This design was run with a modified .lib file in place of the original IHP SG13G2 PDK's. Gate delays, capacitances and power were changed (see the excerpt below), so these are not the results of the original IHP SG13G2. The PDK's .lef, .gds and wire RC files are unchanged.

$ cat src/rtl/s2p_input_capture_if.sv
// Bus between the serial front end and the s2p_input_capture stage:
// serial inputs in, deserialized stereo samples and status out.
interface s2p_input_capture_if #(
  parameter int DATA_W = 16
);
  localparam int BC_W = $clog2(DATA_W + 1);

  logic              Frame;
  logic              InputL;
  logic              InputR;
  logic              S2P_enable;
  logic [DATA_W-1:0] DataL;
  logic [DATA_W-1:0] DataR;
  logic              InReady;
  logic              FrameErr;
  logic              ZeroDetect;
  logic [BC_W-1:0]   BitCnt;

  modport master (
    output Frame, InputL, InputR, S2P_enable,
    input  DataL, DataR, InReady, FrameErr, ZeroDetect, BitCnt
  );

  modport slave (
    input  Frame, InputL, InputR, S2P_enable,
    output DataL, DataR, InReady, FrameErr, ZeroDetect, BitCnt
  );
endinterface

$ cat src/rtl/s2p_input_capture.sv
// Stereo serial-to-parallel input stage: MSB-first capture framed by Frame,
// with framing-error strobe and zero-run detection for sleep entry.
module s2p_input_capture #(
  parameter int DATA_W   = 16,
  parameter int ZERO_RUN = 800,
  parameter int CNT_W    = 10
) (
  input  logic                Sclk,
  input  logic                Reset_n,
  s2p_input_capture_if.slave  bus
);
  localparam int BC_W = $clog2(DATA_W + 1);

  localparam logic [0:0] S_IDLE  = 1'b0;
  localparam logic [0:0] S_SHIFT = 1'b1;

  logic [0:0]        r_state;
  logic [DATA_W-1:0] r_sh_l;
  logic [DATA_W-1:0] r_sh_r;
  logic [DATA_W-1:0] r_data_l;
  logic [DATA_W-1:0] r_data_r;
  logic              r_in_ready;
  logic              r_frame_err;
  logic              r_zero_det;
  logic [BC_W-1:0]   r_bit_cnt;
  logic [CNT_W-1:0]  r_zero_cnt;

  logic              w_start;
  logic              w_last;
  logic [DATA_W-1:0] w_word_l;
  logic [DATA_W-1:0] w_word_r;
  logic [CNT_W-1:0]  w_zero_cnt_nxt;

  always_comb begin
    w_start  = bus.Frame & bus.S2P_enable;
    w_last   = (r_bit_cnt == BC_W'(DATA_W - 1));
    // Words are shifted in at the LSB end; after DATA_W bits the first bit sits at the MSB.
    w_word_l = {r_sh_l[DATA_W-2:0], bus.InputL};
    w_word_r = {r_sh_r[DATA_W-2:0], bus.InputR};
    w_zero_cnt_nxt = '0;
    if ((w_word_l == '0) && (w_word_r == '0)) begin
      w_zero_cnt_nxt = (r_zero_cnt == CNT_W'(ZERO_RUN)) ? r_zero_cnt
                                                         : r_zero_cnt + CNT_W'(1);
    end
  end

  always_ff @(posedge Sclk or negedge Reset_n) begin
    if (!Reset_n) begin
      r_state     <= S_IDLE;
      r_sh_l      <= '0;
      r_sh_r      <= '0;
      r_data_l    <= '0;
      r_data_r    <= '0;
      r_in_ready  <= 1'b0;
      r_frame_err <= 1'b0;
      r_zero_det  <= 1'b0;
      r_bit_cnt   <= '0;
      r_zero_cnt  <= '0;
    end else begin
      r_in_ready  <= 1'b0;
      r_frame_err <= 1'b0;
      case (r_state)
        S_IDLE: begin
          if (w_start) begin
            r_sh_l    <= {{(DATA_W-1){1'b0}}, bus.InputL};
            r_sh_r    <= {{(DATA_W-1){1'b0}}, bus.InputR};
            r_bit_cnt <= BC_W'(1);
            r_state   <= S_SHIFT;
          end
        end
        default: begin
          // Enable drop outranks an early Frame on the same edge.
          if (!bus.S2P_enable) begin
            r_bit_cnt <= '0;
            r_state   <= S_IDLE;
          end else if (bus.Frame) begin
            r_frame_err <= 1'b1;
            r_sh_l      <= {{(DATA_W-1){1'b0}}, bus.InputL};
            r_sh_r      <= {{(DATA_W-1){1'b0}}, bus.InputR};
            r_bit_cnt   <= BC_W'(1);
          end else if (w_last) begin
            r_data_l   <= w_word_l;
            r_data_r   <= w_word_r;
            r_in_ready <= 1'b1;
            r_zero_cnt <= w_zero_cnt_nxt;
            r_zero_det <= (w_zero_cnt_nxt == CNT_W'(ZERO_RUN));
            r_bit_cnt  <= '0;
            r_state    <= S_IDLE;
          end else begin
            r_sh_l    <= w_word_l;
            r_sh_r    <= w_word_r;
            r_bit_cnt <= r_bit_cnt + BC_W'(1);
          end
        end
      endcase
    end
  end

  assign bus.DataL      = r_data_l;
  assign bus.DataR      = r_data_r;
  assign bus.InReady    = r_in_ready;
  assign bus.FrameErr   = r_frame_err;
  assign bus.ZeroDetect = r_zero_det;
  assign bus.BitCnt     = r_bit_cnt;
endmodule

$ cat src/flat_wrapper.sv
// flat-port wrapper written by rule: the top's interface ports become plain ports
module s2p_input_capture_flat 
#(
  parameter int DATA_W   = 16,
  parameter int ZERO_RUN = 800,
  parameter int CNT_W    = 10
)
  (Sclk, Reset_n, bus_Frame, bus_InputL, bus_InputR, bus_S2P_enable, bus_DataL, bus_DataR, bus_InReady, bus_FrameErr, bus_ZeroDetect, bus_BitCnt);
  s2p_input_capture_if #(.DATA_W(DATA_W)) bus_i ();
  input  logic Sclk;
  input  logic Reset_n;
  input wire logic [$bits(bus_i.Frame)-1:0] bus_Frame;
  input wire logic [$bits(bus_i.InputL)-1:0] bus_InputL;
  input wire logic [$bits(bus_i.InputR)-1:0] bus_InputR;
  input wire logic [$bits(bus_i.S2P_enable)-1:0] bus_S2P_enable;
  output wire logic [$bits(bus_i.DataL)-1:0] bus_DataL;
  output wire logic [$bits(bus_i.DataR)-1:0] bus_DataR;
  output wire logic [$bits(bus_i.InReady)-1:0] bus_InReady;
  output wire logic [$bits(bus_i.FrameErr)-1:0] bus_FrameErr;
  output wire logic [$bits(bus_i.ZeroDetect)-1:0] bus_ZeroDetect;
  output wire logic [$bits(bus_i.BitCnt)-1:0] bus_BitCnt;
  assign bus_i.Frame = bus_Frame;
  assign bus_i.InputL = bus_InputL;
  assign bus_i.InputR = bus_InputR;
  assign bus_i.S2P_enable = bus_S2P_enable;
  assign bus_DataL = bus_i.DataL;
  assign bus_DataR = bus_i.DataR;
  assign bus_InReady = bus_i.InReady;
  assign bus_FrameErr = bus_i.FrameErr;
  assign bus_ZeroDetect = bus_i.ZeroDetect;
  assign bus_BitCnt = bus_i.BitCnt;
  s2p_input_capture #(.DATA_W(DATA_W), .ZERO_RUN(ZERO_RUN), .CNT_W(CNT_W)) u_core (.Sclk(Sclk), .Reset_n(Reset_n), .bus(bus_i));
endmodule
$ cat config.mk
export PLATFORM = ihp-sg13g2
export DESIGN_NAME = s2p_input_capture_flat
export DESIGN_NICKNAME = d
export VERILOG_FILES = /design/src/rtl/s2p_input_capture_if.sv /design/src/rtl/s2p_input_capture.sv /design/src/flat_wrapper.sv
export SDC_FILE = /design/constraint.sdc
export NUM_CORES = 1
export LEC_CHECK = 0
export ABC_AREA = 0
export BUFFER_PORTS_ARGS = -buffer_cell sg13g2_buf_4
export CAP_MARGIN = 20
export CELL_PAD_IN_SITES_DETAIL_PLACEMENT = 0
export CELL_PAD_IN_SITES_GLOBAL_PLACEMENT = 1
export CORE_ASPECT_RATIO = 0.9
export CORE_MARGIN = 20
export CORE_UTILIZATION = 47
export CTS_CLUSTER_SIZE = 5
export DETAILED_ROUTE_END_ITERATION = 8
export LIB_FILES = /design/modified/sg13g2_stdcell_typ_1p20V_25C.lib
export PLACE_DENSITY = 0.87
export SLEW_MARGIN = 20
export SYNTH_ARGS = -nofsm -noshare
export SYNTH_HDL_FRONTEND = slang
export SYNTH_SLANG_ARGS = --single-unit
$ cat constraint.sdc
create_clock -name Sclk -period 1.2 [get_ports Sclk]
set_input_delay 0.18 -clock Sclk [delete_from_list [all_inputs] [get_ports Sclk]]
set_output_delay 0.18 -clock Sclk [all_outputs]
set_load 0.005 [all_outputs]
$ cat ihp-sg13g2_excerpts/config.mk
# Excerpt of ihp-sg13g2/config.mk
# A value set with ?= is a default, which the design's own settings replace.
export DONT_USE_CELLS += \
sg13g2_lgcp_1 \
sg13g2_sighold \
sg13g2_slgcp_1 \
sg13g2_dfrbp_2
export CORE_MARGIN ?= 17.5
export PLACE_DENSITY ?= 0.65
export MIN_ROUTING_LAYER    ?= Metal2
export MAX_ROUTING_LAYER    ?= Metal5
$ cat ihp-sg13g2_excerpts/tech.lef
# Excerpt of ihp-sg13g2/lef/sg13g2_tech.lef
LAYER Metal2
  TYPE ROUTING ;
  DIRECTION VERTICAL ;
  PITCH 0.48 ;
  WIDTH 0.20 ;
END Metal2
LAYER Metal3
  TYPE ROUTING ;
  DIRECTION HORIZONTAL ;
  PITCH 0.42 ;
  WIDTH 0.20 ;
END Metal3
LAYER Metal4
  TYPE ROUTING ;
  DIRECTION VERTICAL ;
  PITCH 0.48 ;
  WIDTH 0.20 ;
END Metal4
LAYER Metal5
  TYPE ROUTING ;
  DIRECTION HORIZONTAL ;
  PITCH 0.42 ;
  WIDTH 0.20 ;
END Metal5
# Excerpt of ihp-sg13g2/lef/sg13g2_stdcell.lef
SITE CoreSite
  CLASS CORE ;
  SIZE 0.48 BY 3.78 ;
END CoreSite
$ cat ihp-sg13g2_excerpts/setRC.tcl
# Excerpt of ihp-sg13g2/setRC.tcl
# kohm/um and pF/um, for estimates until the routed wires are extracted.
set_layer_rc -layer Metal2 -resistance 2.53519E-03 -capacitance 1.69121E-04
set_layer_rc -layer Metal3 -resistance 1.54329E-03 -capacitance 1.82832E-04
set_layer_rc -layer Metal4 -resistance 6.31424E-04 -capacitance 1.66454E-04
set_layer_rc -layer Metal5 -resistance 6.84051E-04 -capacitance 8.57431E-05
set_wire_rc -signal -resistance 2.07259E-03 -capacitance 1.73072E-04
set_wire_rc -clock -resistance 2.48603E-03 -capacitance 1.44812E-04
$ cat ihp-sg13g2_excerpts/modified/cells.lib
/* Modified .lib (not the original IHP SG13G2 values) */
/* Excerpt of the modified library that the flow read. It holds, for a selection of cell families,
   the type with the most instances after synthesis (run 1). It also covers part of the worst setup
   path after layout (run 1). Some of that path's arcs have their delay table, with only the index
   points near the path's slews and loads. Where several tables fit an arc's edges, the slowest sets
   its delay; tables that set no delay on this path are left out. The other tables are samples, cut
   to their first index points. Other cells, attributes and tables are omitted. */
/* /design/modified/sg13g2_stdcell_typ_1p20V_25C.lib (modified) */
library (sg13g2_stdcell_typ_1p20V_25C) {
  delay_model : table_lookup;
  capacitive_load_unit (1,pf);
  leakage_power_unit : "1pW";
  time_unit : "1ns";
  voltage_unit : "1V";
  nom_voltage : 1.2;
  power_lut_template (POWER_7x7ds1) {
    variable_1 : input_transition_time;
    variable_2 : total_output_net_capacitance;
  }
  lu_table_template (TIMING_DELAY_7x7ds1) {
    variable_1 : input_net_transition;
    variable_2 : total_output_net_capacitance;
  }
  power_lut_template (passive_POWER_7x1ds1) {
    variable_1 : input_transition_time;
  }
  cell (sg13g2_a21oi_1) {
    area : 9.072;
    cell_leakage_power : 147.675;
    pin (Y) {
      direction : "output";
      function : "!((A1*A2)+B1)";
      timing () {
        related_pin : "A1";
        timing_sense : negative_unate;
        timing_type : combinational;
        cell_rise (TIMING_DELAY_7x7ds1) {
          index_1 ("0.0186, 0.0966");
          index_2 ("0.001, 0.0234");
          values ( \
            "0.0511321, 0.194786", \
            "0.0791861, 0.230167" \
          );
        }
      }
    }
    pin (A1) {
      direction : "input";
      capacitance : 0.00271253;
    }
    pin (A2) {
      direction : "input";
      capacitance : 0.00274454;
    }
    pin (B1) {
      direction : "input";
      capacitance : 0.00259046;
    }
  }
  cell (sg13g2_and3_1) {
    area : 12.7008;
    pin (X) {
      direction : "output";
      function : "(A*B*C)";
      timing () {
        related_pin : "A";
        timing_sense : positive_unate;
        timing_type : combinational;
        cell_rise (TIMING_DELAY_7x7ds1) {
          index_1 ("0.0186, 0.0966");
          index_2 ("0.001, 0.0234");
          values ( \
            "0.0755163, 0.139027", \
            "0.102228, 0.166167" \
          );
        }
      }
    }
    pin (A) {
      direction : "input";
      capacitance : 0.00197786;
    }
    pin (B) {
      direction : "input";
      capacitance : 0.00196124;
    }
    pin (C) {
      direction : "input";
      capacitance : 0.00196753;
    }
  }
  cell (sg13g2_and4_1) {
    area : 14.5152;
    cell_leakage_power : 142.794;
    pin (X) {
      direction : "output";
      function : "(A*B*C*D)";
    }
    pin (A) {
      direction : "input";
      capacitance : 0.00184842;
    }
    pin (B) {
      direction : "input";
      capacitance : 0.00194672;
    }
    pin (C) {
      direction : "input";
      capacitance : 0.00194313;
    }
    pin (D) {
      direction : "input";
      capacitance : 0.00194934;
    }
  }
  cell (sg13g2_buf_1) {
    area : 7.2576;
    pin (X) {
      direction : "output";
      function : "A";
      timing () {
        related_pin : "A";
        timing_sense : positive_unate;
        timing_type : combinational;
        cell_fall (TIMING_DELAY_7x7ds1) {
          index_1 ("0.0186, 0.0966");
          index_2 ("0.039, 0.0648");
          values ( \
            "0.107081, 0.150126", \
            "0.132814, 0.175894" \
          );
        }
      }
    }
    pin (A) {
      direction : "input";
      capacitance : 0.00219549;
    }
  }
  cell (sg13g2_buf_2) {
    area : 9.072;
    cell_leakage_power : 170.652;
    pin (X) {
      direction : "output";
      function : "A";
      timing () {
        related_pin : "A";
        timing_sense : positive_unate;
        timing_type : combinational;
        cell_fall (TIMING_DELAY_7x7ds1) {
          index_1 ("0.174, 0.3294");
          index_2 ("0.001, 0.0468");
          values ( \
            "0.0908865, 0.13943", \
            "0.116125, 0.168238" \
          );
        }
      }
    }
    pin (A) {
      direction : "input";
      capacitance : 0.00254068;
    }
  }
  cell (sg13g2_dfrbpq_1) {
    area : 48.9888;
    cell_leakage_power : 321.625;
    pin (Q) {
      direction : "output";
      function : "IQ";
      timing () {
        related_pin : "CLK";
        timing_sense : non_unate;
        timing_type : rising_edge;
        cell_rise (TIMING_DELAY_7x7ds1) {
          index_1 ("0.0186, 0.0966");
          index_2 ("0.0234, 0.039");
          values ( \
            "0.144011, 0.172167", \
            "0.168806, 0.197037" \
          );
        }
      }
    }
    pin (CLK) {
      direction : "input";
      capacitance : 0.00315744;
      internal_power () {
        rise_power (passive_POWER_7x1ds1) {
          index_1 ("0.0186, 0.0966");
          values ( \
            "0.0107154, 0.0103407" \
          );
        }
      }
    }
    pin (D) {
      direction : "input";
      capacitance : 0.00161837;
    }
    pin (RESET_B) {
      direction : "input";
      capacitance : 0.00579879;
    }
    ff (IQ,IQN) {
      clear : "RESET_B'";
      clocked_on : "CLK";
      next_state : "D";
    }
  }
  cell (sg13g2_inv_1) {
    area : 5.4432;
    cell_leakage_power : 40.9521;
    pin (Y) {
      direction : "output";
      function : "!(A)";
      timing () {
        related_pin : "A";
        timing_sense : negative_unate;
        timing_type : combinational;
        cell_rise (TIMING_DELAY_7x7ds1) {
          index_1 ("0.0186, 0.0966");
          index_2 ("0.001, 0.0234, 0.039");
          values ( \
            "0.0168631, 0.0696155, 0.105072", \
            "0.0326634, 0.104451, 0.14132" \
          );
        }
      }
    }
    pin (A) {
      direction : "input";
      capacitance : 0.00266673;
    }
  }
  cell (sg13g2_mux2_1) {
    area : 18.144;
    cell_leakage_power : 221.705;
    pin (X) {
      direction : "output";
      function : "(!S*A0)+(S*A1)";
      timing () {
        related_pin : "S";
        timing_sense : negative_unate;
        timing_type : combinational;
        when : "(A0 * !A1)";
        cell_rise (TIMING_DELAY_7x7ds1) {
          index_1 ("0.0966, 0.174");
          index_2 ("0.001, 0.0234");
          values ( \
            "0.154818, 0.226937", \
            "0.176356, 0.248449" \
          );
        }
      }
      internal_power () {
        related_pin : "S";
        rise_power (POWER_7x7ds1) {
          index_1 ("0.0186, 0.0966, 0.174");
          index_2 ("0.001, 0.0234, 0.039");
          values ( \
            "0.00980291, 0.010214, 0.0102437", \
            "0.00970426, 0.0100945, 0.0101575", \
            "0.00967057, 0.00998431, 0.0100508" \
          );
        }
      }
    }
    pin (A0) {
      direction : "input";
      capacitance : 0.00316983;
    }
    pin (A1) {
      direction : "input";
      capacitance : 0.00328846;
    }
    pin (S) {
      direction : "input";
      capacitance : 0.00575735;
    }
  }
  cell (sg13g2_nand2_1) {
    area : 7.2576;
    cell_leakage_power : 64.9965;
    pin (Y) {
      direction : "output";
      function : "!(A*B)";
      internal_power () {
        related_pin : "B";
        rise_power (POWER_7x7ds1) {
          index_1 ("0.0186, 0.0966, 0.174");
          index_2 ("0.001, 0.0234");
          values ( \
            "0.00270459, 0.00290915", \
            "0.00249308, 0.00272041", \
            "0.00265438, 0.00263491" \
          );
        }
      }
    }
    pin (A) {
      direction : "input";
      capacitance : 0.00236646;
    }
    pin (B) {
      direction : "input";
      capacitance : 0.00244206;
    }
  }
  cell (sg13g2_nand4_1) {
    area : 10.8864;
    pin (Y) {
      direction : "output";
      function : "!(A*B*C*D)";
      timing () {
        related_pin : "C";
        timing_sense : negative_unate;
        timing_type : combinational;
        cell_fall (TIMING_DELAY_7x7ds1) {
          index_1 ("0.0186, 0.0966");
          index_2 ("0.001, 0.0234");
          values ( \
            "0.0712707, 0.231403", \
            "0.094356, 0.258392" \
          );
        }
      }
    }
    pin (A) {
      direction : "input";
      capacitance : 0.00235424;
    }
    pin (B) {
      direction : "input";
      capacitance : 0.00246848;
    }
    pin (C) {
      direction : "input";
      capacitance : 0.00248384;
    }
    pin (D) {
      direction : "input";
      capacitance : 0.00245946;
    }
  }
  cell (sg13g2_nor4_1) {
    area : 10.8864;
    cell_leakage_power : 82.8023;
    pin (Y) {
      direction : "output";
      function : "!(A+B+C+D)";
      timing () {
        related_pin : "A";
        timing_sense : negative_unate;
        timing_type : combinational;
        cell_rise (TIMING_DELAY_7x7ds1) {
          index_1 ("0.0186, 0.0966, 0.174");
          index_2 ("0.001, 0.0234");
          values ( \
            "0.0857438, 0.283125", \
            "0.104459, 0.302418", \
            "0.116929, 0.316707" \
          );
        }
      }
    }
    pin (A) {
      direction : "input";
      capacitance : 0.0035841;
    }
    pin (B) {
      direction : "input";
      capacitance : 0.0036036;
    }
    pin (C) {
      direction : "input";
      capacitance : 0.0035668;
    }
    pin (D) {
      direction : "input";
      capacitance : 0.00339911;
    }
  }
  cell (sg13g2_o21ai_1) {
    area : 9.072;
    cell_leakage_power : 122.841;
    pin (Y) {
      direction : "output";
      function : "!((A1+A2)*B1)";
      timing () {
        related_pin : "A1";
        timing_sense : negative_unate;
        timing_type : combinational;
        cell_rise (TIMING_DELAY_7x7ds1) {
          index_1 ("0.0186, 0.0966, 0.174");
          index_2 ("0.001, 0.0234, 0.039");
          values ( \
            "0.0534732, 0.178902, 0.264787", \
            "0.0762786, 0.204826, 0.290938", \
            "0.0911072, 0.227012, 0.313439" \
          );
        }
      }
    }
    pin (A1) {
      direction : "input";
      capacitance : 0.00407958;
    }
    pin (A2) {
      direction : "input";
      capacitance : 0.00404213;
    }
    pin (B1) {
      direction : "input";
      capacitance : 0.00388365;
    }
  }
  cell (sg13g2_or4_1) {
    area : 14.5152;
    cell_leakage_power : 158.86;
    pin (X) {
      direction : "output";
      function : "(A+B+C+D)";
      timing () {
        related_pin : "A";
        timing_sense : positive_unate;
        timing_type : combinational;
        cell_rise (TIMING_DELAY_7x7ds1) {
          index_1 ("0.0186, 0.0966, 0.174");
          index_2 ("0.001, 0.0234");
          values ( \
            "0.052689, 0.107009", \
            "0.0862914, 0.140492", \
            "0.109511, 0.164675" \
          );
        }
      }
    }
    pin (A) {
      direction : "input";
      capacitance : 0.00230319;
    }
    pin (B) {
      direction : "input";
      capacitance : 0.00222246;
    }
    pin (C) {
      direction : "input";
      capacitance : 0.00219331;
    }
    pin (D) {
      direction : "input";
      capacitance : 0.00212024;
    }
  }
  cell (sg13g2_xor2_1) {
    area : 14.5152;
    cell_leakage_power : 118.283;
    pin (X) {
      direction : "output";
      function : "(A^B)";
      timing () {
        related_pin : "A";
        timing_sense : non_unate;
        timing_type : combinational;
        cell_rise (TIMING_DELAY_7x7ds1) {
          index_1 ("0.0186, 0.0966, 0.174");
          index_2 ("0.001, 0.0234");
          values ( \
            "0.0663606, 0.215454", \
            "0.0986937, 0.252857", \
            "0.11848, 0.284342" \
          );
        }
      }
    }
    pin (A) {
      direction : "input";
      capacitance : 0.00649216;
    }
    pin (B) {
      direction : "input";
      capacitance : 0.00580324;
    }
  }
}
# results with the modified .lib
Yosys cells after proc, flatten, opt, wreduce, memory -nomap -nowiden
Index checks and enable logic that the tools add are counted.
{"block": "word_totals", "in_bits": 6, "wordCells": 54, "reg_bits": 81}
{"block": "classes", "n_mux": 29, "bitwise_logic": 2, "n_eq_ne": 5, "addsub": 2, "reduce_logical": 6}
{"op": "2-to-1 mux 15 bit", "n": 10}
{"op": "logical NOT 16 bit", "n": 2}
{"op": "2-to-1 mux 5 bit", "n": 5}
{"op": "equality test 10 bit (second input constant)", "n": 2}
{"op": "2-to-1 mux 10 bit", "n": 2}
{"op": "2-to-1 mux 1 bit", "n": 12}
{"op": "adder 10 x 1 -> 10 bit (second input constant)", "n": 1}
{"op": "adder 5 x 1 -> 5 bit (second input constant)", "n": 1}
{"op": "equality test 5 x 4 -> 1 bit (second input constant)", "n": 1}
{"op": "AND reduction 4 bit", "n": 1}
{"op": "inequality test 3 bit (second input constant)", "n": 1}
{"op": "AND reduction 3 bit", "n": 1}
{"op": "inequality test 2 bit (second input constant)", "n": 1}
{"op": "nonzero test 2 bit", "n": 1}
{"op": "bitwise AND 1 bit", "n": 1}
{"op": "logical AND 1 bit", "n": 1}
{"op": "NOT 1 bit", "n": 1}

Logic depth before layout (Yosys ltp)
Gate-level depths: netlist (run 1).
{"block": "depth", "ltp_word": 5, "depth_mapped": 8, "ltp_nobuf": 5}

Worst setup path before layout (run 1)
OpenSTA, ideal clock, no wires.
{"block": "synth_path", "path_type": "register to register", "from": "register u_core.r_zero_cnt[1]", "to": "register u_core.r_zero_det (netlist: u_core.bus.ZeroDetect)", "required_time_ns": 1.119, "period_less_slack_ns": 0.822, "slack_ns": 0.378, "setup_time_ns": 0.081, "path_stages_with_launch": 6, "arrival_ns": 0.741, "path_cell_list": "dfrbpq_1 -> and4_1 -> nand4_1 -> mux2_1 -> nand4_1 -> o21ai_1"}
{"block": "synth_between", "elab_chain_cells": 4, "word_cells_on_any_way": 5}
{"element": "start, declared", "line": "s2p_input_capture.sv:26", "source": "logic [CNT_W-1:0] r_zero_cnt;"}
{"element": "start signal, assigned", "line": "s2p_input_capture.sv:85", "source": "r_zero_cnt <= w_zero_cnt_nxt;"}
{"element": "adder 10 x 1 -> 10 bit / equality test 10 bit (equally long branches)", "line": "s2p_input_capture.sv:43, s2p_input_capture.sv:42"}
{"element": "2-to-1 mux 10 bit *", "line": "s2p_input_capture.sv:42", "source": "w_zero_cnt_nxt = (r_zero_cnt == CNT_W'(ZERO_RUN)) ? r_zero_cnt"}
{"element": "2-to-1 mux 10 bit *", "line": "s2p_input_capture.sv:41", "source": "if ((w_word_l == '0) && (w_word_r == '0)) begin"}
{"element": "equality test 10 bit *", "line": "s2p_input_capture.sv:86", "source": "r_zero_det <= (w_zero_cnt_nxt == CNT_W'(ZERO_RUN));"}
{"element": "end signal, assigned", "line": "s2p_input_capture.sv:86"}
{"element": "end, declared", "line": "s2p_input_capture.sv:24", "source": "logic r_zero_det;"}
Mark *: on every way between the ends. The rest lies on a longest branch, timed or not.
A chain may end at the register's enable or synchronous reset.

Final worst setup path (run 1)
{"block": "layout_path", "from": "register u_core.r_bit_cnt[1] (netlist: u_core.bus.BitCnt[1])", "to": "register u_core.r_data_r[15] (netlist: u_core.bus.DataR[15])"}
{"block": "layout_between", "elab_chain_cells": 2}
{"element": "start, declared", "line": "s2p_input_capture.sv:25", "source": "logic [BC_W-1:0] r_bit_cnt;"}
{"element": "start signal, assigned", "line": "s2p_input_capture.sv:92", "source": "r_bit_cnt <= r_bit_cnt + BC_W'(1);"}
{"element": "equality test 5 x 4 -> 1 bit", "line": "s2p_input_capture.sv:36", "source": "w_last = (r_bit_cnt == BC_W'(DATA_W - 1));"}
{"element": "AND reduction 4 bit (no source line)"}
{"element": "end signal, assigned", "line": "s2p_input_capture.sv:83", "source": "r_data_r <= w_word_r;"}
{"element": "end, declared", "line": "s2p_input_capture.sv:21", "source": "logic [DATA_W-1:0] r_data_r;"}
No other way between the ends.

Use of the excerpt's cells after synthesis (run 1)
{"cell_type": "dfrbpq_1", "n": 81, "area_um2": 3968.1}
{"cell_type": "nand2_1", "n": 69, "area_um2": 500.8}
{"cell_type": "o21ai_1", "n": 49, "area_um2": 444.5}
{"cell_type": "mux2_1", "n": 36, "area_um2": 653.2}
{"cell_type": "nand4_1", "n": 11, "area_um2": 119.8}
{"cell_type": "a21oi_1", "n": 11, "area_um2": 99.8}
{"cell_type": "nor4_1", "n": 10, "area_um2": 108.9}
{"cell_type": "buf_2", "n": 7, "area_um2": 63.5}
{"cell_type": "inv_1", "n": 7, "area_um2": 38.1}
{"cell_type": "buf_1", "n": 4, "area_um2": 29.0}
{"cell_type": "and4_1", "n": 3, "area_um2": 43.5}
{"cell_type": "or4_1", "n": 2, "area_um2": 29.0}
{"cell_type": "and3_1", "n": 2, "area_um2": 25.4}
{"cell_type": "xor2_1", "n": 1, "area_um2": 14.5}
{"cell_type": "types not in the excerpt (14)", "n": 38, "area_um2": 459.0}
{"cell_type": "all cells", "n": 331, "area_um2": 6597.2}

Cell delays on the worst setup path of the routed design (run 1)
Extracted parasitics: loads include the wires, and delays are computed at the effective capacitance, not at the whole load.
{"block": "layout_path_start", "path_type": "register to register", "launch_clk_at_ns": 0.2358}
{"cell_type": "dfrbpq_1", "arc": "CLK to Q", "edges": "rise to rise", "input_wire_delay_ns": 0.0000, "in_slew_ns": 0.0246, "load_pF": 0.0272, "arc_delay_ns": 0.1525}
{"cell_type": "and3_1", "arc": "A to X", "edges": "rise to rise", "input_wire_delay_ns": 0.0003, "in_slew_ns": 0.0755, "load_pF": 0.0229, "arc_delay_ns": 0.1572}
{"cell_type": "nand4_1", "arc": "C to Y", "edges": "rise to fall", "input_wire_delay_ns": 0.0003, "in_slew_ns": 0.0893, "load_pF": 0.0219, "arc_delay_ns": 0.2444}
{"cell_type": "buf_2", "arc": "A to X", "edges": "fall to fall", "input_wire_delay_ns": 0.0006, "in_slew_ns": 0.2389, "load_pF": 0.0276, "arc_delay_ns": 0.1304}
{"cell_type": "buf_1", "arc": "A to X", "edges": "fall to fall", "input_wire_delay_ns": 0.0002, "in_slew_ns": 0.0449, "load_pF": 0.0581, "arc_delay_ns": 0.1469}
{"cell_type": "mux2_1", "arc": "S to X", "edges": "fall to rise", "input_wire_delay_ns": 0.0003, "in_slew_ns": 0.1377, "load_pF": 0.0044, "arc_delay_ns": 0.1771}
{"block": "layout_capture", "arrival_ns": 1.2461, "required_time_ns": 1.3600, "slack_ns": 0.1139}

# results with the modified .lib
==> results of run 1 <==
[layout by cell type, fill, tap and decap left out, types with 2 or more instances in the layout]
cell             instances
sg13g2_dfrbpq_1         81
sg13g2_nand2_1          69
sg13g2_buf_4            61
sg13g2_o21ai_1          49
sg13g2_buf_1            40
sg13g2_mux2_1           36
sg13g2_buf_8            16
sg13g2_nand4_1          11
sg13g2_a21oi_1          11
sg13g2_nor4_1           10
sg13g2_nor2_1            9
sg13g2_inv_1             7
sg13g2_nand3_1           5
sg13g2_buf_2             5
sg13g2_nor2b_1           4
sg13g2_and4_1            3
sg13g2_nor3_1            3
sg13g2_and3_1            2
sg13g2_or4_1             2
sg13g2_a21o_1            2
[final cells by class]
type	instances	share of cell area, %
multi-input combinational	223	29.3
clock buffer	32	7.69
inverter	7	0.481
sequential	81	50.1
timing repair buffer	90	12.5
[power breakdown]
group	total, uW	internal, uW	switching (uW)
Combinational	180	68.3	111
Clock	2610	1850	758
Sequential	3580	3560	17.4
[per-stage QoR]
| step | setup slack, ns | utilization (%) |
|---|---|---|
| after floorplan | 0.378 | - |
| after global placement | 0.117 | 53.7 |
| after detailed placement | 0.101 | 53.7 |
| after CTS | 0.100 | 58.1 |
| after global routing | 0.0144 | 58.1 |
| final | 0.114 | 58.1 |
[sequential cells by signal, summed over array words and instances (netlist names), 5 cells and up]
| name | cells |
|---|---|
| u_core.bus.DataL | 16 |
| u_core.bus.DataR | 16 |
| u_core.r_sh_l | 15 |
| u_core.r_sh_r | 15 |
| u_core.r_zero_cnt | 10 |
| u_core.bus.BitCnt | 5 |
[logic make-up (layout without fill, tap and decap cells)]
| family | Yosys count | in the layout | synth area share (%) |
|---|---|---|---|
| AND/OR/NAND/NOR | 123 | 123 | 16.2 |
| AO/OA/AOI/OAI | 63 | 63 | 8.86 |
| XOR/XNOR | 1 | 1 | 0.220 |
| flip-flops | 81 | 81 | 60.1 |
| multiplexers | 36 | 36 | 9.90 |
| buffers and inverters | 27 | 129 | 4.70 |
[final timing paths]
kind | start | endpoint | slack, ns | cells after the start
hold / removal | bus_S2P_enable | u_core.bus.FrameErr | 0.08 | 2
hold reg to reg | u_core.r_sh_l[14] | u_core.r_sh_l[14] | 0.21 | 2
setup / recovery | u_core.bus.BitCnt[1] | u_core.bus.DataR[15] | 0.11 | 5
max in group asynchronous | Reset_n | u_core.r_sh_l[14] | 0.77 | 3
setup reg to reg | u_core.bus.BitCnt[1] | u_core.bus.DataR[15] | 0.11 | 5
min in group asynchronous | Reset_n | u_core.r_zero_cnt[6] | 0.19 | 2
[metal layers]
layer | share of wire [%] | GRT usage (%) | up-vias
Metal3 | 45 | 9.60 | 29
Metal4 | 0.96 | 0 | 0
Metal5 | 0 | 0 | -
Metal1 | - | - | 1422
Metal2 | 54 | 15.2 | 1163
==> metrics.txt, run 1 <==
# TYPE chip_impl_metric gauge
chip_impl_info{name="worstPathCellList",value="and3_1 -> nand4_1 -> buf_2 -> buf_1 -> mux2_1"} 1
chip_impl_metric{name="worst-slew-pin-transition",unit="ns"} 0.239
chip_impl_info{name="yosys-top-cells-area",value="sg13g2_dfrbpq_1 (60%), sg13g2_mux2_1 (9.9%), sg13g2_nand2_1 (7.6%)"} 1
chip_impl_metric{name="antenna-diode-count",unit=""} 0
chip_impl_metric{name="yosys.cell_types.count",unit=""} 28
chip_impl_metric{name="post-cts-setup-buffers",unit=""} 0
chip_impl_metric{name="final_setup_fails",unit=""} 0
chip_impl_metric{name="cts-buffers-inserted",unit=""} 17
chip_impl_metric{name="total_power",unit="uW"} 6370
chip_impl_info{name="timing.setup.critical_path_class",value="flip-flop to flip-flop"} 1
chip_impl_metric{name="relSlewSlack",unit="%"} 90.5
chip_impl_metric{name="metal4_layer_wire_length_in_the_routed_design",unit="um"} 103
chip_impl_metric{name="drv_slew",unit=""} 0
chip_impl_metric{name="routed-via-count",unit=""} 2614
chip_impl_metric{name="syn-instance-count",unit=""} 331
chip_impl_metric{name="post-route-drc-count",unit=""} 0
chip_impl_metric{name="placedInstanceArea",unit="um^2"} 7310
chip_impl_metric{name="timing.setup.tns",unit="ns"} 0
chip_impl_metric{name="critical_path_arrival",unit="ns"} 1.25
chip_impl_info{name="timing.critical_path.slowest_stage_cell",value="sg13g2_nand4_1"} 1
chip_impl_info{name="yosys.cell_count.top_type",value="sg13g2_dfrbpq_1"} 1
chip_impl_metric{name="detail_route.vias_per_cell",unit=""} 6.04
chip_impl_info{name="dominantRegCellSynth",value="sg13g2_dfrbpq_1"} 1
chip_impl_info{name="most_frequent_cells_after_synthesis",value="sg13g2_dfrbpq_1 (81), sg13g2_nand2_1 (69), sg13g2_o21ai_1 (49)"} 1
chip_impl_metric{name="finish.net_count",unit=""} 426
chip_impl_metric{name="hold_viol_final",unit=""} 0
chip_impl_info{name="synth_top_area_cell",value="sg13g2_dfrbpq_1"} 1
chip_impl_metric{name="number_of_global_route_vias_before_repair",unit=""} 2725
chip_impl_metric{name="worst_ep_required_time",unit="ns"} 1.36
chip_impl_metric{name="power_density",unit="nW/um^2"} 804
chip_impl_metric{name="wire_length_of_the_first_global_routing_pass",unit="um"} 17300
chip_impl_metric{name="grt_antenna_before_repair",unit=""} 0
chip_impl_metric{name="hpwl",unit="um"} 8040
chip_impl_metric{name="critical_path_max_stage_delay",unit="ns"} 0.24
chip_impl_metric{name="ys_seq_elements",unit=""} 81
chip_impl_metric{name="finalCritPeriodShare",unit="%"} 90.5
chip_impl_metric{name="max_cap_violations",unit=""} 0
chip_impl_metric{name="synth.top_cell.area_share",unit="%"} 60.1
chip_impl_metric{name="cp.buffers_inverters",unit=""} 2
chip_impl_metric{name="power.leakage",unit="uW"} 0.288
chip_impl_metric{name="floorplan.rows",unit=""} 29
chip_impl_metric{name="initial_core_utilization",unit="%"} 48.4
chip_impl_metric{name="fin_crit",unit="ns"} 1.09
chip_impl_metric{name="floorplan.die.width",unit="um"} 165
chip_impl_metric{name="cts_resized",unit=""} 0
chip_impl_info{name="violations",value="max-fanout violations"} 1
chip_impl_metric{name="postLayoutCellArea",unit="um^2"} 7920
chip_impl_info{name="rsz_0062_raised_after_global_routing",value="no"} 1
chip_impl_metric{name="synth.yosys.seq_area_share",unit="%"} 60.1
chip_impl_metric{name="clkLatencyLatePin",unit="ns"} 0.24
chip_impl_metric{name="multi_input_comb_area",unit="um^2"} 2320
chip_impl_metric{name="antenna_left",unit=""} 0
chip_impl_metric{name="areaGrowthSynthToFinish",unit="%"} 20.1
chip_impl_metric{name="wl_metal3",unit="um"} 4800
chip_impl_metric{name="fp.dieArea",unit="um^2"} 25100
chip_impl_metric{name="wirelength",unit="um"} 10700
chip_impl_metric{name="grt_max_degree",unit=""} 17
chip_impl_info{name="critical_path_sink_type",value="flip-flop"} 1
chip_impl_metric{name="post_synth_instance_area",unit="um^2"} 6600
chip_impl_metric{name="global_route.overflow_total",unit=""} 0
chip_impl_metric{name="fin_worst_skew",unit="ns"} 0.00451
chip_impl_metric{name="drt_iter0_markers",unit=""} 185
chip_impl_metric{name="place.detailed.instances",unit=""} 401
chip_impl_metric{name="cts_num_sinks",unit=""} 81
chip_impl_metric{name="path_max_fanout",unit=""} 8
chip_impl_metric{name="floorplan.io_pins",unit=""} 46
chip_impl_metric{name="layout.filler_cells",unit=""} 702
chip_impl_info{name="path_delay_family",value="simple AND/OR/NAND/NOR gates"} 1
chip_impl_metric{name="io_buffer_count",unit=""} 45
chip_impl_metric{name="finish.cell_count_without_fillers",unit=""} 433
chip_impl_metric{name="ratio_of_cells_with_drive_above_1_in_the_final_layout",unit="%"} 19.4
chip_impl_metric{name="ys_warn_count",unit=""} 1
chip_impl_metric{name="regArea",unit="um^2"} 3970
chip_impl_info{name="run_status",value="complete, but fails checks"} 1
chip_impl_metric{name="syn_avg_cell_area",unit="um^2"} 19.9
chip_impl_info{name="hold_class",value="input port to flip-flop"} 1
chip_impl_info{name="tritoncts_clock_tree",value="built"} 1
chip_impl_metric{name="firstDrtPassIters",unit=""} 4
chip_impl_metric{name="post_dr_wirelength_cell",unit="um"} 24.7
chip_impl_metric{name="fmax",unit="GHz"} 0.921
chip_impl_info{name="critPathLaunchType",value="flip-flop"} 1
chip_impl_info{name="cts.root.buffer_cell",value="sg13g2_buf_4"} 1
chip_impl_metric{name="design.core.area",unit="um^2"} 13600
chip_impl_metric{name="ir_drop",unit="V"} 0.0125
chip_impl_metric{name="cts_hold_buffers",unit=""} 0
chip_impl_metric{name="wl_metal2",unit="um"} 5780
chip_impl_metric{name="clock_transition_at_the_register_clock_pins_on_the_worst_setup_and_hold_paths_after_cts",unit="ns"} 0.02
chip_impl_metric{name="gp_congestion",unit=""} 0.477
chip_impl_metric{name="syn-num-nets",unit=""} 337
chip_impl_metric{name="cts.htree.levels",unit=""} 4
chip_impl_metric{name="grtUsageTotal",unit="%"} 6.06
chip_impl_metric{name="pins_over_their_fanout_limit",unit=""} 1
chip_impl_metric{name="timing.hold.ws",unit="ns"} 0.0850
chip_impl_metric{name="cts_max_path_buffers",unit=""} 2
chip_impl_metric{name="die_y",unit="um"} 152
chip_impl_metric{name="n_tap_cell",unit=""} 0
No activity file was read; power rests on OpenSTA's default activity.
==> inputs of run 2 (changes only) <==
--- a/config.mk
+++ b/config.mk
@@ -10,7 +10,6 @@
 export CAP_MARGIN = 20
 export CELL_PAD_IN_SITES_DETAIL_PLACEMENT = 0
 export CELL_PAD_IN_SITES_GLOBAL_PLACEMENT = 1
-export CORE_ASPECT_RATIO = 0.9
 export CORE_MARGIN = 20
 export CORE_UTILIZATION = 47
 export CTS_CLUSTER_SIZE = 5
# results with the modified .lib
==> metrics.txt, run 2 (same netlist as run 1, synthesis figures left out) <==
# TYPE chip_impl_metric gauge
chip_impl_metric{name="n_tap_cell",unit=""} 0
chip_impl_metric{name="final_setup_fails",unit=""} 0
chip_impl_metric{name="drv_slew",unit=""} 0
chip_impl_metric{name="global_route.overflow_total",unit=""} 0
chip_impl_metric{name="postLayoutCellArea",unit="um^2"} 7940
chip_impl_metric{name="switching_power",unit="uW"} 897
chip_impl_metric{name="grt_antenna_before_repair",unit=""} 0
chip_impl_metric{name="place_worst_setup_slack",unit="ns"} 0.180
chip_impl_metric{name="ir_drop",unit="V"} 0.0124
chip_impl_metric{name="fin_worst_skew",unit="ns"} 0.00553
chip_impl_metric{name="cts_max_path_buffers",unit=""} 2
chip_impl_metric{name="worst-slew-pin-transition",unit="ns"} 0.204
chip_impl_metric{name="max_cap_violations",unit=""} 0
chip_impl_info{name="gr-max-usage-layer",value="Metal2"} 1
chip_impl_metric{name="post-route-worst-setup-slack",unit="ns"} 0.197
chip_impl_metric{name="grtUsageTotal",unit="%"} 6.07
chip_impl_metric{name="cp.buffers_inverters",unit=""} 3
chip_impl_info{name="timing.setup.critical_path_class",value="flip-flop to flip-flop"} 1
chip_impl_metric{name="path_max_fanout",unit=""} 8
chip_impl_metric{name="hold_viol_final",unit=""} 0
chip_impl_info{name="timing.critical_path.slowest_stage_cell",value="sg13g2_dfrbpq_1"} 1
chip_impl_metric{name="areaGrowthSynthToFinish",unit="%"} 20.3
chip_impl_metric{name="power.leakage",unit="uW"} 0.276
chip_impl_metric{name="layout.filler_cells",unit=""} 700
chip_impl_metric{name="post-route-drc-count",unit=""} 0
chip_impl_metric{name="firstDrtPassIters",unit=""} 4
chip_impl_info{name="rsz_0062_raised_after_global_routing",value="no"} 1
chip_impl_metric{name="wirelength",unit="um"} 11000
chip_impl_metric{name="timing.reg2reg.worst_path_depth",unit=""} 6
chip_impl_info{name="timing.rr.start",value="u_core.bus.BitCnt[1]"} 1
chip_impl_metric{name="power_report.internal_total",unit="uW"} 5480
chip_impl_metric{name="gp_congestion",unit=""} 0.513
chip_impl_metric{name="antenna-diode-count",unit=""} 0
chip_impl_metric{name="cts-buffers-inserted",unit=""} 17
chip_impl_info{name="run_status",value="complete, but fails checks"} 1
chip_impl_info{name="worstPathCellList",value="and3_1 -> nand4_1 -> buf_4 -> buf_1 -> buf_1 -> mux2_1"} 1
chip_impl_info{name="violations",value="max-fanout violations"} 1
chip_impl_metric{name="initial_core_utilization",unit="%"} 49.3
chip_impl_metric{name="design.core.area",unit="um^2"} 13400
chip_impl_metric{name="number_of_global_route_vias_before_repair",unit=""} 2754
chip_impl_metric{name="seq_power_share",unit="%"} 56.2
chip_impl_info{name="cpMostUsedCell",value="sg13g2_buf_1"} 1
chip_impl_metric{name="pwr-share-comb",unit="%"} 2.8
chip_impl_info{name="final_cell_mix",value="sg13g2_dfrbpq_1 (81), sg13g2_nand2_1 (69), sg13g2_buf_4 (62), sg13g2_o21ai_1 (49), sg13g2_buf_1 (41)"} 1
chip_impl_metric{name="fmax",unit="GHz"} 0.997
chip_impl_metric{name="fp.dieArea",unit="um^2"} 25100
chip_impl_info{name="timing.rr.end",value="u_core.bus.DataR[0]"} 1
chip_impl_metric{name="floorplan.die.width",unit="um"} 158
chip_impl_metric{name="ratio_of_cells_with_drive_above_1_in_the_final_layout",unit="%"} 19.4
chip_impl_metric{name="pins_over_their_fanout_limit",unit=""} 1
chip_impl_info{name="min_to",value="u_core.bus.FrameErr"} 1
chip_impl_metric{name="floorplan.io_pins",unit=""} 46
chip_impl_metric{name="power_density",unit="nW/um^2"} 804
chip_impl_metric{name="gr-usage-metal3",unit="%"} 9.65
chip_impl_info{name="cts.root.buffer_cell",value="sg13g2_buf_4"} 1
chip_impl_metric{name="cts.htree.levels",unit=""} 4
chip_impl_metric{name="critical_path_arrival",unit="ns"} 1.17
chip_impl_metric{name="wire_length_of_the_first_global_routing_pass",unit="um"} 17700
chip_impl_metric{name="timing.setup.tns",unit="ns"} 0
chip_impl_metric{name="share_clk_of_total_power",unit="%"} 41.0
chip_impl_metric{name="relSlewSlack",unit="%"} 91.9
chip_impl_info{name="path_delay_family",value="buffers and inverters"} 1
chip_impl_metric{name="finalCritPeriodShare",unit="%"} 83.6
chip_impl_metric{name="worst_ep_required_time",unit="ns"} 1.36
chip_impl_metric{name="hpwl",unit="um"} 8150
chip_impl_metric{name="cts_num_sinks",unit=""} 81
chip_impl_metric{name="critical_path_max_stage_delay",unit="ns"} 0.16
chip_impl_metric{name="antenna_left",unit=""} 0
chip_impl_info{name="leading_cell_type_in_the_layout_fill_and_taps_excluded",value="sg13g2_dfrbpq_1"} 1
chip_impl_metric{name="cts_resized",unit=""} 0
chip_impl_metric{name="post_dr_wirelength_cell",unit="um"} 25.5
chip_impl_metric{name="die_y",unit="um"} 158
chip_impl_metric{name="detail_route.vias_per_cell",unit=""} 6.29
chip_impl_metric{name="switching_share",unit="%"} 14.1
chip_impl_metric{name="placedInstanceArea",unit="um^2"} 7330
chip_impl_metric{name="groute.layer.metal2.usage",unit="%"} 15.3
chip_impl_metric{name="grt_util_metal4",unit="%"} 0
chip_impl_metric{name="io_buffer_count",unit=""} 45
chip_impl_info{name="hold_sp",value="bus_Frame"} 1
chip_impl_metric{name="post-cts-setup-buffers",unit=""} 0
chip_impl_info{name="critPathLaunchType",value="flip-flop"} 1
chip_impl_metric{name="clock_transition_at_the_register_clock_pins_on_the_worst_setup_and_hold_paths_after_cts",unit="ns"} 0.03
chip_impl_metric{name="drt_iter0_markers",unit=""} 97
chip_impl_metric{name="reg2reg_setup_slack",unit="ns"} 0.20
chip_impl_metric{name="grt_max_degree",unit=""} 17
chip_impl_metric{name="min_delay_path_depth",unit=""} 2
chip_impl_metric{name="clkLatencyLatePin",unit="ns"} 0.24
chip_impl_metric{name="floorplan.rows",unit=""} 30
chip_impl_info{name="hold_class",value="input port to flip-flop"} 1
chip_impl_info{name="tritoncts_clock_tree",value="built"} 1
chip_impl_metric{name="fin_crit",unit="ns"} 1.00
chip_impl_metric{name="routed-via-count",unit=""} 2732
chip_impl_metric{name="finish.net_count",unit=""} 427
chip_impl_metric{name="cts_hold_buffers",unit=""} 0
chip_impl_info{name="critical_path_sink_type",value="flip-flop"} 1
[run 2: cell types whose count changed in the layout (fill, tap and decap cells not counted), sizes merged]
cell,previous run,this run
buf,122,123
[run 2: worst max-delay path by stage]
stage | startpoint | endpoint | slack (ns) | cells after the start
3_5_place_dp | bus_InputR | u_core.bus.ZeroDetect | 0.18 | 6
3_3_place_gp | bus_InputR | u_core.bus.ZeroDetect | 0.24 | 6
6_report | u_core.bus.BitCnt[1] | u_core.bus.DataR[0] | 0.20 | 6
4_1_cts | u_core.bus.BitCnt[1] | u_core.bus.DataR[0] | 0.20 | 6
2_1_floorplan | u_core.r_zero_cnt[1] | u_core.bus.ZeroDetect | 0.38 | 5
5_1_grt | u_core.bus.BitCnt[1] | u_core.r_sh_l[5] | 0.10 | 7
[run 2: per-layer routing]
metal / routed length, um / part of all wire (%)
Metal3: 4930 / 45
Metal2: 5990 / 54
Metal5: 10 / 0.091
Metal4: 122 / 1.1
[run 2: area by class of cell]
class                   instances  area, um^2  share of cell area, %
flip-flops and latches         81        3970                   50.0
multi-input cells             223        2320                   29.2
repair buffers                 91        1000                   12.6
clock buffers                  32         610                   7.68
inverters                       7        38.1                  0.480
[run 2: metrics by stage]
stage	hold slack [ns]	instances	utilization [%]	power (uW)
floorplan	0.186	331	-	3690
global placement	0.192	402	54.7	3780
detailed placement	0.196	402	54.7	3790
CTS	0.0753	434	59.3	6410
global route	0.0580	434	59.3	6520
finish	0.0864	434	59.3	6380
[run 2: power by group through the flow]
stage | logic, uW | clock network (uW) | registers, uW
floorplan | 82.3 | 0 | 3610
global placement | 174 | 0 | 3610
detailed placement | 180 | 0 | 3610
CTS | 181 | 2650 | 3580
global route | 197 | 2740 | 3580
finish | 181 | 2620 | 3580
==> inputs of run 3 (changes only) <==
--- a/config.mk
+++ b/config.mk
@@ -11,11 +11,11 @@
 export CELL_PAD_IN_SITES_DETAIL_PLACEMENT = 0
 export CELL_PAD_IN_SITES_GLOBAL_PLACEMENT = 1
 export CORE_MARGIN = 20
-export CORE_UTILIZATION = 47
+export CORE_UTILIZATION = 43
 export CTS_CLUSTER_SIZE = 5
 export DETAILED_ROUTE_END_ITERATION = 8
 export LIB_FILES = /design/modified/sg13g2_stdcell_typ_1p20V_25C.lib
-export PLACE_DENSITY = 0.87
+export PLACE_DENSITY = 0.84
 export SLEW_MARGIN = 20
 export SYNTH_ARGS = -nofsm -noshare
 export SYNTH_HDL_FRONTEND = slang
==> constraint.sdc (replaced) <==
create_clock -name Sclk -period 0.9 [get_ports Sclk]
set_input_delay 0.135 -clock Sclk [delete_from_list [all_inputs] [get_ports Sclk]]
set_output_delay 0.135 -clock Sclk [all_outputs]
set_load 0.005 [all_outputs]
# results with the modified .lib
==> metrics.txt, run 3 (same netlist as run 1, synthesis figures left out) <==
# TYPE chip_impl_metric gauge
chip_impl_metric{name="regArea",unit="um^2"} 3970
chip_impl_metric{name="clock_transition_at_the_register_clock_pins_on_the_worst_setup_and_hold_paths_after_cts",unit="ns"} 0.03
chip_impl_metric{name="global_route.overflow_total",unit=""} 0
chip_impl_metric{name="antenna_left",unit=""} 0
chip_impl_metric{name="io_buffer_count",unit=""} 45
chip_impl_metric{name="multi_input_comb_area",unit="um^2"} 2370
chip_impl_info{name="critPathLaunchType",value="flip-flop"} 1
chip_impl_metric{name="routed-via-count",unit=""} 2688
chip_impl_metric{name="metal4_layer_wire_length_in_the_routed_design",unit="um"} 136
chip_impl_info{name="hold_class",value="input port to flip-flop"} 1
chip_impl_metric{name="fp.dieArea",unit="um^2"} 26900
chip_impl_metric{name="initial_core_utilization",unit="%"} 44.2
chip_impl_metric{name="fin_crit",unit="ns"} 0.835
chip_impl_info{name="tritoncts_clock_tree",value="built"} 1
chip_impl_metric{name="timing.reg2reg.worst_path_depth",unit=""} 5
chip_impl_info{name="critical_path_sink_type",value="flip-flop"} 1
chip_impl_metric{name="ratio_of_cells_with_drive_above_1_in_the_final_layout",unit="%"} 24.5
chip_impl_metric{name="final_setup_fails",unit=""} 0
chip_impl_metric{name="grt_max_degree",unit=""} 17
chip_impl_metric{name="power_density",unit="nW/um^2"} 1040
chip_impl_info{name="cts.root.buffer_cell",value="sg13g2_buf_4"} 1
chip_impl_metric{name="cts_max_path_buffers",unit=""} 2
chip_impl_metric{name="path_max_fanout",unit=""} 6
chip_impl_metric{name="floorplan.die.width",unit="um"} 164
chip_impl_metric{name="hold_viol_final",unit=""} 0
chip_impl_metric{name="finish.net_count",unit=""} 446
chip_impl_metric{name="total_power",unit="uW"} 8570
chip_impl_metric{name="die_y",unit="um"} 164
chip_impl_info{name="run_status",value="complete, but fails checks"} 1
chip_impl_metric{name="floorplan.rows",unit=""} 32
chip_impl_metric{name="n_tap_cell",unit=""} 0
chip_impl_info{name="violations",value="max-fanout violations"} 1
chip_impl_metric{name="max_cap_violations",unit=""} 0
chip_impl_metric{name="ir_drop",unit="V"} 0.0108
chip_impl_metric{name="number_of_global_route_vias_before_repair",unit=""} 2788
chip_impl_metric{name="pins_over_their_fanout_limit",unit=""} 1
chip_impl_metric{name="antenna-diode-count",unit=""} 0
chip_impl_metric{name="placedInstanceArea",unit="um^2"} 7560
chip_impl_metric{name="firstDrtPassIters",unit=""} 4
chip_impl_metric{name="drv_slew",unit=""} 0
chip_impl_metric{name="post_dr_wirelength_cell",unit="um"} 24.4
chip_impl_info{name="timing.rr.start",value="u_core.r_sh_r[7]"} 1
chip_impl_metric{name="worst_ep_required_time",unit="ns"} 1.05
chip_impl_metric{name="post-route-drc-count",unit=""} 0
chip_impl_metric{name="wl_metal3",unit="um"} 4970
chip_impl_metric{name="areaGrowthSynthToFinish",unit="%"} 25.0
chip_impl_metric{name="hpwl",unit="um"} 8370
chip_impl_metric{name="detail_route.vias_per_cell",unit=""} 5.93
chip_impl_metric{name="postLayoutCellArea",unit="um^2"} 8240
chip_impl_metric{name="cts_num_sinks",unit=""} 81
chip_impl_metric{name="wl_metal2",unit="um"} 5950
chip_impl_metric{name="place_worst_setup_slack",unit="ns"} -0.00543
chip_impl_metric{name="drt_iter0_markers",unit=""} 94
chip_impl_info{name="crit_end",value="u_core.bus.ZeroDetect"} 1
chip_impl_metric{name="clkLatencyLatePin",unit="ns"} 0.24
chip_impl_info{name="critical_path_launch_point",value="u_core.r_sh_r[7]"} 1
chip_impl_metric{name="layout.filler_cells",unit=""} 798
chip_impl_metric{name="grtUsageTotal",unit="%"} 5.82
chip_impl_metric{name="power.leakage",unit="uW"} 0.331
chip_impl_info{name="final_cell_mix",value="sg13g2_dfrbpq_1 (81), sg13g2_buf_4 (69), sg13g2_nand2_1 (68), sg13g2_o21ai_1 (49), sg13g2_buf_1 (41)"} 1
chip_impl_metric{name="grt_antenna_before_repair",unit=""} 0
chip_impl_info{name="timing.rr.end",value="u_core.bus.ZeroDetect"} 1
chip_impl_metric{name="relSlewSlack",unit="%"} 93.1
chip_impl_metric{name="floorplan.io_pins",unit=""} 46
chip_impl_metric{name="wirelength",unit="um"} 11000
chip_impl_metric{name="worst-slew-pin-transition",unit="ns"} 0.173
chip_impl_metric{name="design.core.area",unit="um^2"} 14900
chip_impl_metric{name="wire_length_of_the_first_global_routing_pass",unit="um"} 17700
chip_impl_info{name="leading_cell_type_in_the_layout_fill_and_taps_excluded",value="sg13g2_dfrbpq_1"} 1
chip_impl_metric{name="fin_worst_skew",unit="ns"} 0.00385
chip_impl_metric{name="cts.htree.levels",unit=""} 4
chip_impl_info{name="timing.setup.critical_path_class",value="flip-flop to flip-flop"} 1
chip_impl_metric{name="finalCritPeriodShare",unit="%"} 92.8
chip_impl_metric{name="timing.setup.tns",unit="ns"} 0
chip_impl_metric{name="gp_congestion",unit=""} 0.481
chip_impl_metric{name="reg2reg_setup_slack",unit="ns"} 0.07
chip_impl_metric{name="cts-buffers-inserted",unit=""} 17
chip_impl_info{name="rsz_0062_raised_after_global_routing",value="no"} 1
chip_impl_metric{name="post-route-worst-setup-slack",unit="ns"} 0.0651
chip_impl_metric{name="critical_path_arrival",unit="ns"} 0.99
chip_impl_metric{name="fmax",unit="GHz"} 1.20
[run 3: changes by cell type in the layout (fill, tap and decap cells not counted)]
| cell | previous run | this run |
|---|---|---|
| sg13g2_a21oi_1 | 11 | 10 |
| sg13g2_a21oi_2 | 0 | 1 |
| sg13g2_and3_1 | 2 | 1 |
| sg13g2_and3_2 | 0 | 1 |
| sg13g2_buf_2 | 4 | 13 |
| sg13g2_buf_4 | 62 | 69 |
| sg13g2_buf_8 | 16 | 19 |
| sg13g2_nand2_1 | 69 | 68 |
| sg13g2_nand2_2 | 0 | 1 |
| sg13g2_nor4_1 | 10 | 6 |
| sg13g2_nor4_2 | 1 | 5 |
| sg13g2_or2_1 | 1 | 0 |
| sg13g2_or2_2 | 0 | 1 |
[run 3: critical path, stage by stage (launching register included)]
cell             delay (ns)
sg13g2_dfrbpq_1        0.14
sg13g2_nor4_2          0.12
sg13g2_nand4_1         0.14
sg13g2_or2_2           0.16
sg13g2_a21o_1          0.13
sg13g2_o21ai_1         0.07
[run 3: what timing repair did]
| item | CTS | global route |
|---|---|---|
| hold buffers | 0 | 0 |
| resized for setup | 0 | 13 |
| setup buffers | 0 | 0 |
| setup endpoints to repair | 0 | 31 |
[run 3: worst min-delay path by stage]
stage,startpoint,endpoint,slack (ns),cells past startpoint
6_report,bus_S2P_enable,u_core.bus.FrameErr,0.04,2
5_1_grt,bus_Frame,u_core.bus.FrameErr,0.02,2
4_1_cts,bus_Frame,u_core.bus.FrameErr,0.03,2
3_5_place_dp,u_core.bus.ZeroDetect,u_core.bus.ZeroDetect,0.20,2
3_3_place_gp,u_core.r_sh_l[14],u_core.r_sh_l[14],0.20,2
2_1_floorplan,u_core.bus.ZeroDetect,u_core.bus.ZeroDetect,0.19,2
[run 3: metal layers]
| metal | vias to the layer above | track usage, % | part of all wire (%) |
|---|---|---|---|
| Metal5 | - | 0 | 0 |
| Metal4 | 0 | 0 | 1.2 |
| Metal1 | 1457 | - | - |
| Metal3 | 23 | 9.66 | 45 |
| Metal2 | 1208 | 14.1 | 54 |
[run 3: layout make-up]
class / count / area share [%]
Clock buffer: 32 / 7.39
Inverter: 7 / 0.462
Multi-Input combinational cell: 223 / 28.8
Sequential cell: 81 / 48.1
Timing Repair Buffer: 110 / 15.2
[run 3: through the flow]
| stage | hold slack (ns) | std cells | util (%) |
|---|---|---|---|
| global route | 0.0218 | 453 | 55.3 |
| floorplan | 0.186 | 331 | - |
| finish | 0.0429 | 453 | 55.3 |
| global placement | 0.202 | 421 | 50.7 |
| CTS | 0.0335 | 453 | 54.8 |
| detailed placement | 0.205 | 421 | 50.7 |
[run 3: report_power, final]
group / switching (uW) / total (uW) / internal (uW)
Combinational: 161 / 291 / 130
Sequential: 20.8 / 4770 / 4750
Clock: 1040 / 3510 / 2470
